--- config.mk ---
export PLATFORM = ihp-sg13g2
export DESIGN_NAME = serial_subtractor
export DESIGN_NICKNAME = d
export VERILOG_FILES = /design/src/rtl/sumador_pkg.sv /design/src/rtl/full_subtractor.sv /design/src/rtl/serial_subtractor.sv
export SDC_FILE = /design/constraint.sdc
export NUM_CORES = 1
export LEC_CHECK = 0
export ABC_AREA = 1
export BUFFER_PORTS_ARGS = -buffer_cell sg13g2_buf_1
export CORE_MARGIN = 17
export CORE_UTILIZATION = 40
export DETAILED_ROUTE_END_ITERATION = 16
export GPL_ROUTABILITY_DRIVEN = 0
export PLACE_DENSITY = 0.63
export SLEW_MARGIN = 30
export SYNTH_ARGS = -nofsm -noshare
export SYNTH_HDL_FRONTEND = slang
export SYNTH_SLANG_ARGS = --single-unit
--- constraint.sdc ---
create_clock -name clk -period 1.7 [get_ports clk]
set_clock_uncertainty 0.05 [all_clocks]
set_input_delay 0.17 -clock clk [delete_from_list [all_inputs] [get_ports clk]]
set_output_delay 0.17 -clock clk [all_outputs]
set_load 0.005 [all_outputs]
--- src/rtl/sumador_pkg.sv ---
`default_nettype none
// ============================================================================
//  Module      : sumador_pkg
//  Description : Shared constants for the serial subtractor slice.
//  Revision    : 1.0 - initial release
// ============================================================================
package sumador_pkg;

    localparam int DEFAULT_WIDTH = 8;

    typedef logic [1:0] state_t;

    localparam state_t ST_IDLE = 2'd0;
    localparam state_t ST_RUN  = 2'd1;
    localparam state_t ST_DONE = 2'd2;

endpackage
`default_nettype wire

--- src/rtl/full_subtractor.sv ---
`default_nettype none
// ============================================================================
//  Module      : full_subtractor
//  Description : Combinational 1-bit full-subtractor cell (a - b - bin).
//  Revision    : 1.0 - initial release
// ============================================================================
module full_subtractor (
    input  logic a,
    input  logic b,
    input  logic bin,
    output logic d,
    output logic bout
);

    logic w_axb;

    assign w_axb = a ^ b;
    assign d     = w_axb ^ bin;
    assign bout  = (~a & b) | (~w_axb & bin);

endmodule
`default_nettype wire

--- src/rtl/serial_subtractor.sv ---
`default_nettype none
// ============================================================================
//  Module      : serial_subtractor
//  Description : Bit-serial LSB-first two's-complement subtractor A - B - bin.
//  Revision    : 1.0 - initial release
// ============================================================================
module serial_subtractor
    import sumador_pkg::*;
#(
    parameter int WIDTH = DEFAULT_WIDTH
) (
    input  logic             clk,
    input  logic             rst_n,
    input  logic             start,
    input  logic             borrow_in,
    input  logic             bit_valid,
    input  logic             a_bit,
    input  logic             b_bit,
    output logic             busy,
    output logic             diff_bit,
    output logic             diff_valid,
    output logic             done,
    output logic [WIDTH-1:0] result,
    output logic             borrow_out,
    output logic             overflow
);

    localparam int             CW     = $clog2(WIDTH + 1);
    localparam logic [CW-1:0]  C_FULL = CW'(WIDTH);
    localparam logic [CW-1:0]  C_LAST = CW'(WIDTH - 1);

    state_t            r_state;
    logic [CW-1:0]     r_count;
    logic              r_borrow_q;
    logic [WIDTH-1:0]  r_result;
    logic              r_diff_bit;
    logic              r_diff_valid;
    logic              r_borrow_out;
    logic              r_overflow;

    logic              w_d;
    logic              w_bnext;
    logic              w_accept;

    full_subtractor u_cell (
        .a    (a_bit),
        .b    (b_bit),
        .bin  (r_borrow_q),
        .d    (w_d),
        .bout (w_bnext)
    );

    // Count guard keeps the counter from ever passing WIDTH.
    assign w_accept = (r_state == ST_RUN) && bit_valid && (r_count < C_FULL);

    always_ff @(posedge clk or negedge rst_n) begin
        if (!rst_n) begin
            r_state      <= ST_IDLE;
            r_count      <= '0;
            r_borrow_q   <= 1'b0;
            r_result     <= '0;
            r_diff_bit   <= 1'b0;
            r_diff_valid <= 1'b0;
            r_borrow_out <= 1'b0;
            r_overflow   <= 1'b0;
        end else begin
            r_diff_valid <= w_accept;
            case (r_state)
                ST_IDLE: begin
                    if (start) begin
                        r_state      <= ST_RUN;
                        r_borrow_q   <= borrow_in;
                        r_count      <= '0;
                        r_result     <= '0;
                        r_borrow_out <= 1'b0;
                        r_overflow   <= 1'b0;
                    end
                end
                ST_RUN: begin
                    if (w_accept) begin
                        r_borrow_q <= w_bnext;
                        r_result   <= {w_d, r_result[WIDTH-1:1]};
                        r_diff_bit <= w_d;
                        r_count    <= r_count + 1'b1;
                        if (r_count == C_LAST) begin
                            r_borrow_out <= w_bnext;
                            // Borrow into the MSB differs from borrow out of it.
                            r_overflow   <= r_borrow_q ^ w_bnext;
                            r_state      <= ST_DONE;
                        end
                    end
                end
                ST_DONE: begin
                    r_state <= ST_IDLE;
                end
                default: begin
                    r_state <= ST_IDLE;
                end
            endcase
        end
    end

    assign busy       = (r_state != ST_IDLE);
    assign done       = (r_state == ST_DONE);
    assign diff_bit   = r_diff_bit;
    assign diff_valid = r_diff_valid;
    assign result     = r_result;
    assign borrow_out = r_borrow_out;
    assign overflow   = r_overflow;

endmodule
`default_nettype wire

# == Word level (Yosys, flattened, before mapping) ==
# Cells that the tools add are included.
# totals
ff_bits,19
inputBits,7
output_inout_bits,14
wordCells,53
# classes
add_sub_neg,1
n_lt_le_gt_ge,1
eq_ne,6
mux,20
bitwise_logic,8
n_reduce_logical,9
# ops
operator,count
$mux 8,2
$pmux 8 s2,1
$mux 4,2
$pmux 4 s2,1
$mux 1,7
$mux 2,3
$pmux 1 s2,3
$reduce_and 3->1,2
$add 4x1->4 const B,1
$eq 4x3->1 const B,1
$lt 4x4->1 const B,1
$ne 2x2->1 const B,2
$pmux 2 s2,1
$reduce_and 4->1,1
$reduce_bool 2->1,2
$xor 1x1->1,3
$and 1x1->1,2
$eq 2x1->1 const B,1
$eq 2x2->1 const B,1
$logic_and 1x1->1,2
$logic_not 2->1,1
$ne 2x1->1 const B,1
$not 1->1,2
$reduce_and 2->1,1
$or 1x1->1,1

# == Logic depth before layout (Yosys ltp) ==
# Gate-level depths: netlist of the first run.
# depth
depth_word,8
depth_mapped,8

# == Cells and area by module ==
# From an unflattened synthesis of the first run, not the netlist that was laid out.
# hier_totals
cells_unflattened,103
hier_area_um2,1614.8
# by_module_without_submodules
mod,instances,cells_each,area_per_inst_um2,seq_area_each_um2
serial_subtractor,1,92,1525.9,930.8
full_subtractor,1,11,88.9,0.0

# == Worst setup path after synthesis of the first run ==
# Ideal clock, no wire load.
# synth_timing
path_type,reg-to-reg
start,register r_state[0]
end,"register r_borrow_out, in the netlist borrow_out"
setup_ps,119
arrival_ps,686
required_time_ps,1531
slack_ps,846
path_stages_with_launch,8
path_buffers,0
synth_period_minus_slack_ps,854
path_cell_list,dfrbpq_1 -> nand2_2 -> nor2_2 -> nor2_2 -> nor2_2 -> inv_2 -> nand2_1 -> nand2_1
# synth_between
elab_chain_cells,5
elab_cells_between_ends,10
cone_classes,4 x eq/ne; 1 x mux; 5 x reduce/logical
# synth_rtl
item,line_no,rtl
start: declaration,serial_subtractor.sv:32,state_t r_state;
start signal: assignment,serial_subtractor.sv:58,r_state <= ST_IDLE;
start signal: assignment,serial_subtractor.sv:71,r_state <= ST_RUN;
start signal: assignment,serial_subtractor.sv:89,r_state <= ST_DONE;
$eq 2x1->1,serial_subtractor.sv:54,assign w_accept = (r_state == ST_RUN) && bit_valid && (r_count < C_FULL);
$logic_and 1x1->1 (2 in a row),serial_subtractor.sv:54,
via w_accept,serial_subtractor.sv:43,logic w_accept;
$ne 2x2->1 (no line),n/a,
$reduce_and 4->1 (no line),n/a,
end signal: assignment,serial_subtractor.sv:86,r_borrow_out <= w_bnext;
end: declaration,serial_subtractor.sv:38,logic r_borrow_out;
# The timed path passes the listed nets, and every way through them passes these cells.
# A chain may end at the register's enable or synchronous reset.

# == Final worst setup path of the first run ==
# Same ends and word-level chain as after synthesis.

==> results of run 1 <==
## cell usage after synthesis (all sizes together)
cell type  instances  area (um^2)
nand2             32        246.8
nor2              20        156.0
nand3              1        9.072
o21ai              9        81.65
dfrbpq            19        930.8
a21o               1        12.70
xnor2              2        29.03
inv               15        88.91
a21oi              2        18.14
nor3               1        9.072
nor2b              2        18.14
## area by class of cell
| type | instances | share of cell area [%] |
|---|---|---|
| Clock buffer | 5 | 2.505 |
| Multi-Input combinational cell | 70 | 32.06 |
| Timing Repair Buffer | 22 | 8.818 |
| Sequential cell | 19 | 51.40 |
| Inverter | 15 | 4.910 |
| Clock inverter | 1 | 0.3006 |
## cells in the final DEF, fill, tap and decap left out
master / synthesis / final
nand3_1: 1 / 1
dfrbpq_1: 19 / 19
inv_4: 1 / 1
inv_1: 13 / 14
buf_1: 0 / 22
a21oi_1: 2 / 2
buf_2: 0 / 5
nor3_1: 1 / 1
nor2b_1: 2 / 2
nor2_1: 17 / 17
inv_2: 1 / 1
nand2_1: 28 / 28
o21ai_1: 9 / 9
xnor2_1: 2 / 2
a21o_1: 1 / 1
nand2_2: 4 / 4
nor2_2: 3 / 3
## critical path: cells and delay by family (launching register included)
kind                   cells  cell delay [ns]
DFF                        1             0.23
buffers and inverters      1             0.05
and+or+nand+nor            6             0.60
## cells by family after synthesis
group           Yosys count  synth area share, %
buf+inv                  15                5.556
compound gates           12                7.029
xor+xnor                  2                1.814
simple gates             56                27.44
flops                    19                58.16
## path summary, 6_finish.rpt
path                             from         end
max                        r_state[0]  borrow_out
min                         bit_valid  diff_valid
max reg2reg                r_state[0]  borrow_out
min reg2reg                r_count[2]  r_count[2]
max in group asynchronous       rst_n   result[4]
min in group asynchronous       rst_n   result[7]
## power by group
part           internal, mW  switching (mW)
clock                0.0602          0.0908
combinational         0.131           0.218
sequential            0.809          0.0520
total                  1.00           0.360
## flip-flops by register name, indices dropped and copies added, names as in the netlist
name / flops
borrow_out: 1
diff_bit: 1
diff_valid: 1
overflow: 1
r_borrow_q: 1
r_count: 4
r_state: 2
result: 8
## stage by stage
stage,hold slack (ns),area [um^2],setup WS (ns)
detailed placement,0.2284,1760,0.6574
finish,0.1469,1811,0.6762
floorplan,0.2096,1600,0.8456
CTS,0.1451,1811,0.6556
global placement,0.2250,1760,0.7012
global route,0.1397,1811,0.5615
## per-layer routing
layer / track usage, % / vias to the layer above
Metal1: - / 391
Metal4: 0 / 0
Metal3: 6.950 / 4
Metal2: 10.70 / 282
Metal5: 0 / -
==> out/metrics.csv, run 1 <==
stage,metric,value,unit
sta,worst_pin_slew,0.2136,ns
detailed_routing,num_vias,677,
detailed_routing,via_per_inst,5.129,
worst_setup_path,crit_path_start_kind,flop,
floorplan,coreArea,0.003803,mm^2
synthesis,syn-num-nets,111,
power,power,1.361,mW
cells_and_area,syn2layout_area_growth,13.15,%
synthesis,syn_inst,104,
sta,tns,0,ns
clocking,numCtsBuffers,5,
sta,rsz0062_at_grt,false,
worst_setup_path,max_stage_delay,0.23,ns
clocking,cts_sinks,19,
worst_setup_path,cp_max_fo,7,
clocking,cts_setup_buffers,0,
clocking,cts_tree,done,
power,irDropWorstVdd,0.004735,V
power,power.density,751.5,mW/mm^2
job,maxCapViolCount,0,
outcome,status,completed,
sta,final.min_clock_period,1.024,ns
clocking,h-tree-depth,2,
power,total_leakage_power,128.0,nW
floorplan,taps,0,
global_route,grt_util_all_layers,4.295,%
floorplan,die_h,97.25,um
detailed_routing,drt-metal2-wl,1411,um
worst_setup_path,crit_top_cell,nor2_2,
clocking,clock-root-buffer,buf_2,
synthesis,ys_types,15,
cells_and_area,layout.nets,140,
sta,drv_fanout,0,
sta,report.final.slew_viol_count,0,
worst_setup_path,r2r_cells,7,
worst_setup_path,crit_slowest_cell,dfrbpq_1,
sta,hold_viol,0,
placed_design,hpwlAfterDp,2017,um
floorplan,io_pins,21,
detailed_routing,wirelength,2556,um
clocking,clk_latency,0.19,ns
clocking,cts_resized,0,
detailed_routing,first_iter_violations,41,
detailed_routing,routed-wl-metal4,6,um
placed_design,numPortBuffers,20,
synthesis,netlist_area,0.001600,mm^2
detailed_routing,wl_metal3,1139,um
cells_and_area,multiInputGateArea,580.6,um^2
sta,finalCritPeriodShare,60.23,%
cells_and_area,finalNonFillerCells,132,
clocking,path_clk_slew,0.05,ns
synthesis,ys_seq_elements,19,
worst_setup_path,crit_required,1.72,ns
cells_and_area,fillerInstances,244,
floorplan,die_x,97.25,um
floorplan,dieArea,0.009458,mm^2
detailed_routing,ant_nets,0,
detailed_routing,top_layer,Metal4,
synthesis,yosysWarnings,1,
worst_setup_path,end_kind,flop,
detailed_routing,wl_per_cell,19.36,um
worst_setup_path,worstPathCellList,nand2_2 -> nor2_2 -> nor2_2 -> nor2_2 -> inv_2 -> nand2_1 -> nand2_1,
floorplan,start_util,42.08,%
floorplan,rows,16,
cells_and_area,layout-drive-gt1-share,10.61,%
cells_and_area,diodes,0,
global_route,grt_overflow,0,
global_route,grt_pass1_wl,4248,um
global_route,antenna_found_initial,0,
cells_and_area,final_util,47.61,%
clocking,holdBufCountCts,0,
sta,timing.fmax,976.7,MHz
hold_path,hp-class,primary input to flop,
global_route,grt_pass1_vias,727,
worst_setup_path,worst-setup-path-type,flop to flop,
clocking,cts_buffer_depth,2,
sta,max_slew_margin,91.48,%
placed_design,placed_cells,126,
cells_and_area,seq_area,930.8,um^2
synthesis,postSynthAreaPerCell,15.39,um^2
global_route,grt_max_degree,9,
synthesis,yosysSeqAreaShare,58.16,%
detailed_routing,firstDrtPassIters,4,
hold_path,min_path_cells,3,
worst_setup_path,regToRegSetupSlack,0.68,ns
detailed_routing,drcViolationCount,0,
sta,setup_viol,0,
worst_setup_path,critPathArrivalTime,1.04,ns
Power figures use the tool's default switching activity.
==> run 2: changes to the inputs <==
clock period = 1 ns   (was 1.7 ns; I/O delays follow)
==> run 2 against run 1 <==
Sequential cell count stayed put. Sequential power up 71%. Global-route usage up 0.12 points. Utilization is 1.4 points higher. Non-clock buffer count grew 7. Power is 74% higher. Setup slack got worse by 0.60 ns. Maximum frequency up 11%. Register-to-register slack got worse by 0.60 ns. Via count rose by 6.6%.
==> out/metrics.csv, run 2 (synthesized netlist as in run 1, its figures left out) <==
stage,metric,value,unit
floorplan,taps,0,
worst_setup_path,crit_path_start_kind,flop,
cells_and_area,finalInstanceArea,0.001863,mm^2
sta,worst_pin_slew,0.2117,ns
power,power_switching,0.6420,mW
detailed_routing,drt-metal2-wl,1519,um
worst_setup_path,end_kind,flop,
global_route,grt_pass1_vias,730,
global_route,grt_pass1_wl,4341,um
sta,hold_viol,0,
global_route,grtUsagemetal2,11.39,%
worst_setup_path,path_delay_family,simple AND/OR/NAND/NOR gates,
power,internal_power,1.727,mW
clocking,clk_latency,0.19,ns
global_route,grt_max_degree,9,
cells_and_area,largest_register_ffs,8,
worst_setup_path,worst-path-stages,8,
power,irDropWorstVdd,0.006451,V
clocking,numCtsBuffers,5,
clocking,cts_tree,done,
placed_design,hpwlAfterDp,2157,um
floorplan,coreArea,0.003803,mm^2
worst_setup_path,worstPathCellList,inv_4 -> nand2_2 -> inv_1 -> nand2_2 -> nand2_2 -> nand2_1 -> nor2_1 -> nor2_1,
worst_setup_path,r2r_end,r_borrow_q,
placed_design,numPortBuffers,20,
detailed_routing,first_iter_violations,42,
power,seqPwrFrac,62.0,%
detailed_routing,drcViolationCount,0,
clocking,h-tree-depth,2,
detailed_routing,routed-wl-metal4,11,um
worst_setup_path,regToRegSetupSlack,0.08,ns
floorplan,io_pins,21,
worst_setup_path,r2r_cells,8,
cells_and_area,layout_common_cells,"buf_1, nand2_1, dfrbpq_1, nor2_1, inv_1",
clocking,cts_sinks,19,
power,swShare,27.10,%
placed_design,place_area,0.001796,mm^2
hold_path,hp-class,primary input to async pin,
global_route,grt_util_all_layers,4.419,%
cells_and_area,finalNonFillerCells,139,
sta,final.min_clock_period,0.9228,ns
floorplan,die_x,97.25,um
global_route,grtUsagemetal3,6.872,%
detailed_routing,firstDrtPassIters,4,
sta,drv_fanout,0,
worst_setup_path,crit_top_cell,nand2_2,
worst_setup_path,cp_max_fo,7,
floorplan,start_util,42.08,%
detailed_routing,via_per_inst,5.194,
worst_setup_path,max_stage_delay,0.21,ns
sta,max_slew_margin,91.56,%
sta,hold_slack,0.08648,ns
worst_setup_path,crit_end,r_borrow_q,
sta,setup_viol,0,
cells_and_area,syn2layout_area_growth,16.44,%
power,power_frac_comb,26.7,%
worst_setup_path,worst-setup-path-type,flop to flop,
sta,report.final.slew_viol_count,0,
worst_setup_path,crit_path_start,r_state[1],
global_route,grt_overflow,0,
clocking,path_clk_slew,0.06,ns
clocking,cts_buffer_depth,2,
global_route,antenna_found_initial,0,
detailed_routing,wl_metal3,1168,um
floorplan,die_h,97.25,um
outcome,status,completed,
sta,timing.fmax,1084,MHz
cells_and_area,diodes,0,
floorplan,dieArea,0.009458,mm^2
worst_setup_path,critPathBufInv,2,
cells_and_area,layout-drive-gt1-share,10.79,%
worst_setup_path,crit_required,1.04,ns
job,maxCapViolCount,0,
clocking,holdBufCountCts,0,
power,pwr-share-clk,11.3,%
sta,finalCritPeriodShare,92.28,%
worst_setup_path,critPathArrivalTime,0.96,ns
global_route,use_metal4,0,%
detailed_routing,num_vias,722,
cells_and_area,layout_commonest_cell,buf_1,
detailed_routing,ant_nets,0,
floorplan,rows,16,
sta,setup_ws,0.07716,ns
detailed_routing,wl_per_cell,19.42,um
worst_setup_path,crit_slowest_cell,dfrbpq_1,
placed_design,placed_cells,131,
detailed_routing,wirelength,2699,um
power,power.density,1271,mW/mm^2
power,total_leakage_power,127.6,nW
global_route,top_usage_layer,Metal2,
placed_design,pre_cts_ws,0.03723,ns
worst_setup_path,timing.rr.start,r_state[1],
power,power,2.369,mW
cells_and_area,layout.nets,147,
clocking,clock-root-buffer,buf_2,
## run 2: cell count changes in the layout (fill, tap and decap cells not counted), sizes merged
cell,previous run,this run
buf,27,34
## run 2: through the flow
step           utilization (%)  setup TNS, ns
3_5_place_dp             47.23              0
5_1_grt                  49.00      -0.001453
2_1_floorplan                -              0
3_3_place_gp             47.23              0
6_report                 49.00              0
4_1_cts                  48.57              0
## run 2: what timing repair did
action,CTS,global route
setup buffers,0,2
setup endpoints to repair,0,3
gates resized for setup,0,1
## run 2: worst reg2reg max path, stage by stage (launching register included)
cell,delay [ns]
dfrbpq_1,0.21
inv_4,0.04
nand2_2,0.07
inv_1,0.08
nand2_2,0.09
nand2_2,0.09
nand2_1,0.08
nor2_1,0.07
nor2_1,0.04
## run 2: power groups by stage
| stage | registers, mW | clock network (mW) | logic (mW) |
|---|---|---|---|
| final | 1.47 | 0.268 | 0.633 |
| after global routing | 1.49 | 0.308 | 0.723 |
| after detailed placement | 1.48 | 0 | 0.632 |
| after global placement | 1.48 | 0 | 0.623 |
| after CTS | 1.47 | 0.275 | 0.637 |
| after floorplan | 1.47 | 0 | 0.393 |
## run 2: cell type report
type | instances | area (um^2)
Fill cell | 229 | 1940
Sequential cell | 19 | 932.6
Multi-Input combinational cell | 70 | 580.6
Timing Repair Buffer | 29 | 210.5
Inverter | 15 | 88.91
Clock buffer | 5 | 45.36
Clock inverter | 1 | 5.443
## run 2: metal layers
layer / share of wire [%] / vias to the layer above
Metal1: - / 402
Metal2: 56 / 314
Metal3: 43 / 6
Metal4: 0.41 / 0
Metal5: 0 / -
## run 2: worst min path at each step
stage                      end  slack (ns)        from  depth (start not counted)
floorplan           borrow_out        0.15       rst_n                          0
global placement    r_count[2]        0.23  r_count[2]                          2
detailed placement   result[0]        0.23   result[0]                          2
CTS                  result[5]        0.09       rst_n                          1
global route         result[5]        0.08       rst_n                          1
finish               result[5]        0.09       rst_n                          1
==> run 3: changes to the inputs <==
ABC_AREA = not set   (was 1)
==> run 3 against run 2 <==
Cell count fell by 13%. Clock-buffer cell count unchanged. Design area is 2.2% lower. Via count down 5.5%. Synthesized cell count down 15%. Critical path type unchanged. Highest routed layer is now Metal3.
==> out/metrics.csv, run 3 <==
stage,metric,value,unit
outcome,status,completed,
job,maxCapViolCount,0,
clocking,clk_latency,0.19,ns
clocking,numCtsBuffers,5,
worst_setup_path,timing.rr.start,r_state[0],
synthesis,synthDominantCellAreaShare,59.32,%
worst_setup_path,worstPathCellList,nand2b_2 -> a21o_2 -> buf_2 -> a22oi_1 -> inv_1,
worst_setup_path,crit_required,1.03,ns
floorplan,dieArea,0.009339,mm^2
sta,max_slew_margin,90.88,%
sta,timing.fmax,1068,MHz
detailed_routing,via_per_inst,5.636,
global_route,grt_pass1_wl,4356,um
placed_design,numPortBuffers,20,
placed_design,hpwlAfterDp,2041,um
worst_setup_path,critPathBufInv,2,
clocking,h-tree-depth,2,
synthesis,netlist_top_cells_area,"dfrbpq_1, a22oi_1, nand2b_1, o21ai_1, nand2_1",
synthesis,netlist_area,0.001569,mm^2
worst_setup_path,r2r_cells,5,
power,irDropWorstVdd,0.007353,V
global_route,grt_util_all_layers,4.415,%
worst_setup_path,path_delay_family,compound AO/OA/AOI/OAI gates,
clocking,path_clk_slew,0.06,ns
cells_and_area,largest_register_ffs,8,
cells_and_area,diodes,0,
worst_setup_path,max_stage_delay,0.21,ns
floorplan,coreArea,0.003745,mm^2
cells_and_area,layout_common_cells,"buf_1, dfrbpq_1, inv_1, nand2_1",
synthesis,postSynthAreaPerCell,17.83,um^2
synthesis,syn_inst,88,
synthesis,synthFlopType,dfrbpq_1,
cells_and_area,layout_commonest_cell,buf_1,
detailed_routing,ant_nets,0,
clocking,cts_sinks,19,
sta,report.final.slew_viol_count,0,
synthesis,synth_common_cells,"dfrbpq_1, inv_1, nand2_1",
clocking,cts_setup_buffers,0,
sta,setup_viol,0,
detailed_routing,num_vias,682,
synthesis,synth.largest_area_cell,dfrbpq_1,
worst_setup_path,crit_path_start,r_state[0],
detailed_routing,wirelength,2604,um
cells_and_area,layout-drive-gt1-share,9.917,%
sta,hold_viol,0,
synthesis,syn-num-nets,95,
power,power.density,1401,mW/mm^2
synthesis,yosysWarnings,1,
detailed_routing,first_iter_violations,44,
worst_setup_path,crit_slowest_cell,dfrbpq_2,
worst_setup_path,crit_path_start_kind,flop,
floorplan,die_h,96.64,um
clocking,cts_buffer_depth,2,
sta,finalCritPeriodShare,93.60,%
worst_setup_path,cp_max_fo,8,
clocking,holdBufCountCts,0,
detailed_routing,drcViolationCount,0,
sta,rsz0062_at_grt,false,
synthesis,ys_types,18,
floorplan,taps,0,
placed_design,placed_cells,115,
synthesis,synth_most_common_cell,dfrbpq_1,
sta,final.min_clock_period,0.9360,ns
global_route,grt_max_degree,9,
detailed_routing,wl_per_cell,21.52,um
power,total_leakage_power,124.3,nW
synthesis,ys_seq_elements,19,
worst_setup_path,worst-path-stages,5,
worst_setup_path,r2r_end,result[3],
global_route,grt_pass1_vias,760,
floorplan,rows,16,
floorplan,die_x,96.64,um
clocking,cts_resized,0,
worst_setup_path,regToRegSetupSlack,0.06,ns
worst_setup_path,critPathArrivalTime,0.96,ns
global_route,antenna_found_initial,0,
cells_and_area,finalInstanceArea,0.001822,mm^2
sta,worst_pin_slew,0.2286,ns
cells_and_area,layout.nets,129,
floorplan,io_pins,21,
sta,drv_fanout,0,
worst_setup_path,end_kind,flop,
cells_and_area,finalNonFillerCells,121,
clocking,cts_tree,done,
floorplan,start_util,41.91,%
detailed_routing,firstDrtPassIters,3,
sta,tns,0,ns
global_route,grt_overflow,0,
placed_design,place_area,0.001758,mm^2
hold_path,hp-class,primary input to async pin,
clocking,clock-root-buffer,buf_2,
synthesis,yosysSeqAreaShare,59.32,%
cells_and_area,fillerInstances,240,
worst_setup_path,worst-setup-path-type,flop to flop,
cells_and_area,syn2layout_area_growth,16.07,%
[run 3: worst register-to-register path, stage by stage, from the launching register on]
cell      delay (ns)
dfrbpq_2        0.21
nand2b_2        0.12
a21o_2          0.17
buf_2           0.12
a22oi_1         0.10
inv_1           0.04
[run 3: kinds of logic (layout without fill, tap and decap cells)]
| kind of cell | count (synthesis) | in the layout | share of synthesized area [%] |
|---|---|---|---|
| muxes | 2 | 2 | 2.313 |
| DFF | 19 | 19 | 59.32 |
| and+or+nand+nor | 30 | 30 | 16.77 |
| buffers and inverters | 13 | 46 | 5.319 |
| xor gates and xnor gates | 2 | 2 | 1.850 |
| AOI/OAI and AO/OA | 22 | 22 | 14.44 |
[run 3: final cells by class]
class                      instances  area, um^2  area share (%)
sequential                        19       932.6           51.20
clock inverter                     1       5.443          0.2988
timing repair buffer              29       215.9           11.85
multi-input combinational         56       562.5           30.88
clock buffer                       5       45.36           2.490
inverter                          11       59.88           3.287
[run 3: power breakdown]
| part | internal [mW] | switching, mW |
|---|---|---|
| sequential | 1.44 | 0.143 |
| combinational | 0.358 | 0.350 |
| clock | 0.102 | 0.160 |
| total | 1.90 | 0.654 |
[run 3: layer usage]
metal	routed length (um)	track usage, %	up-vias	part of all wire, %
Metal5	0	0	-	0
Metal4	0	0	0	0
Metal3	1195	7.331	0	46
Metal2	1408	10.75	303	54
Metal1	-	-	379	-
[run 3: stage by stage]
stage | setup WS [ns] | util (%) | hold WS (ns) | power (mW)
global route | 0.009038 | 48.64 | 0.08510 | 2.728
CTS | 0.03608 | 48.30 | 0.09911 | 2.562
floorplan | 0.09532 | - | 0.1470 | 2.035
global placement | 0.08361 | 46.95 | 0.2425 | 2.279
finish | 0.06399 | 48.64 | 0.09519 | 2.551
detailed placement | 0.06138 | 46.95 | 0.2413 | 2.294
[run 3: worst max-delay path by stage]
| stage | end | slack [ns] |
|---|---|---|
| finish | result[3] | 0.06 |
| global route | result[5] | 0.009 |
| CTS | result[6] | 0.04 |
| detailed placement | result[6] | 0.06 |
| global placement | result[1] | 0.08 |
| floorplan | r_borrow_q | 0.1 |
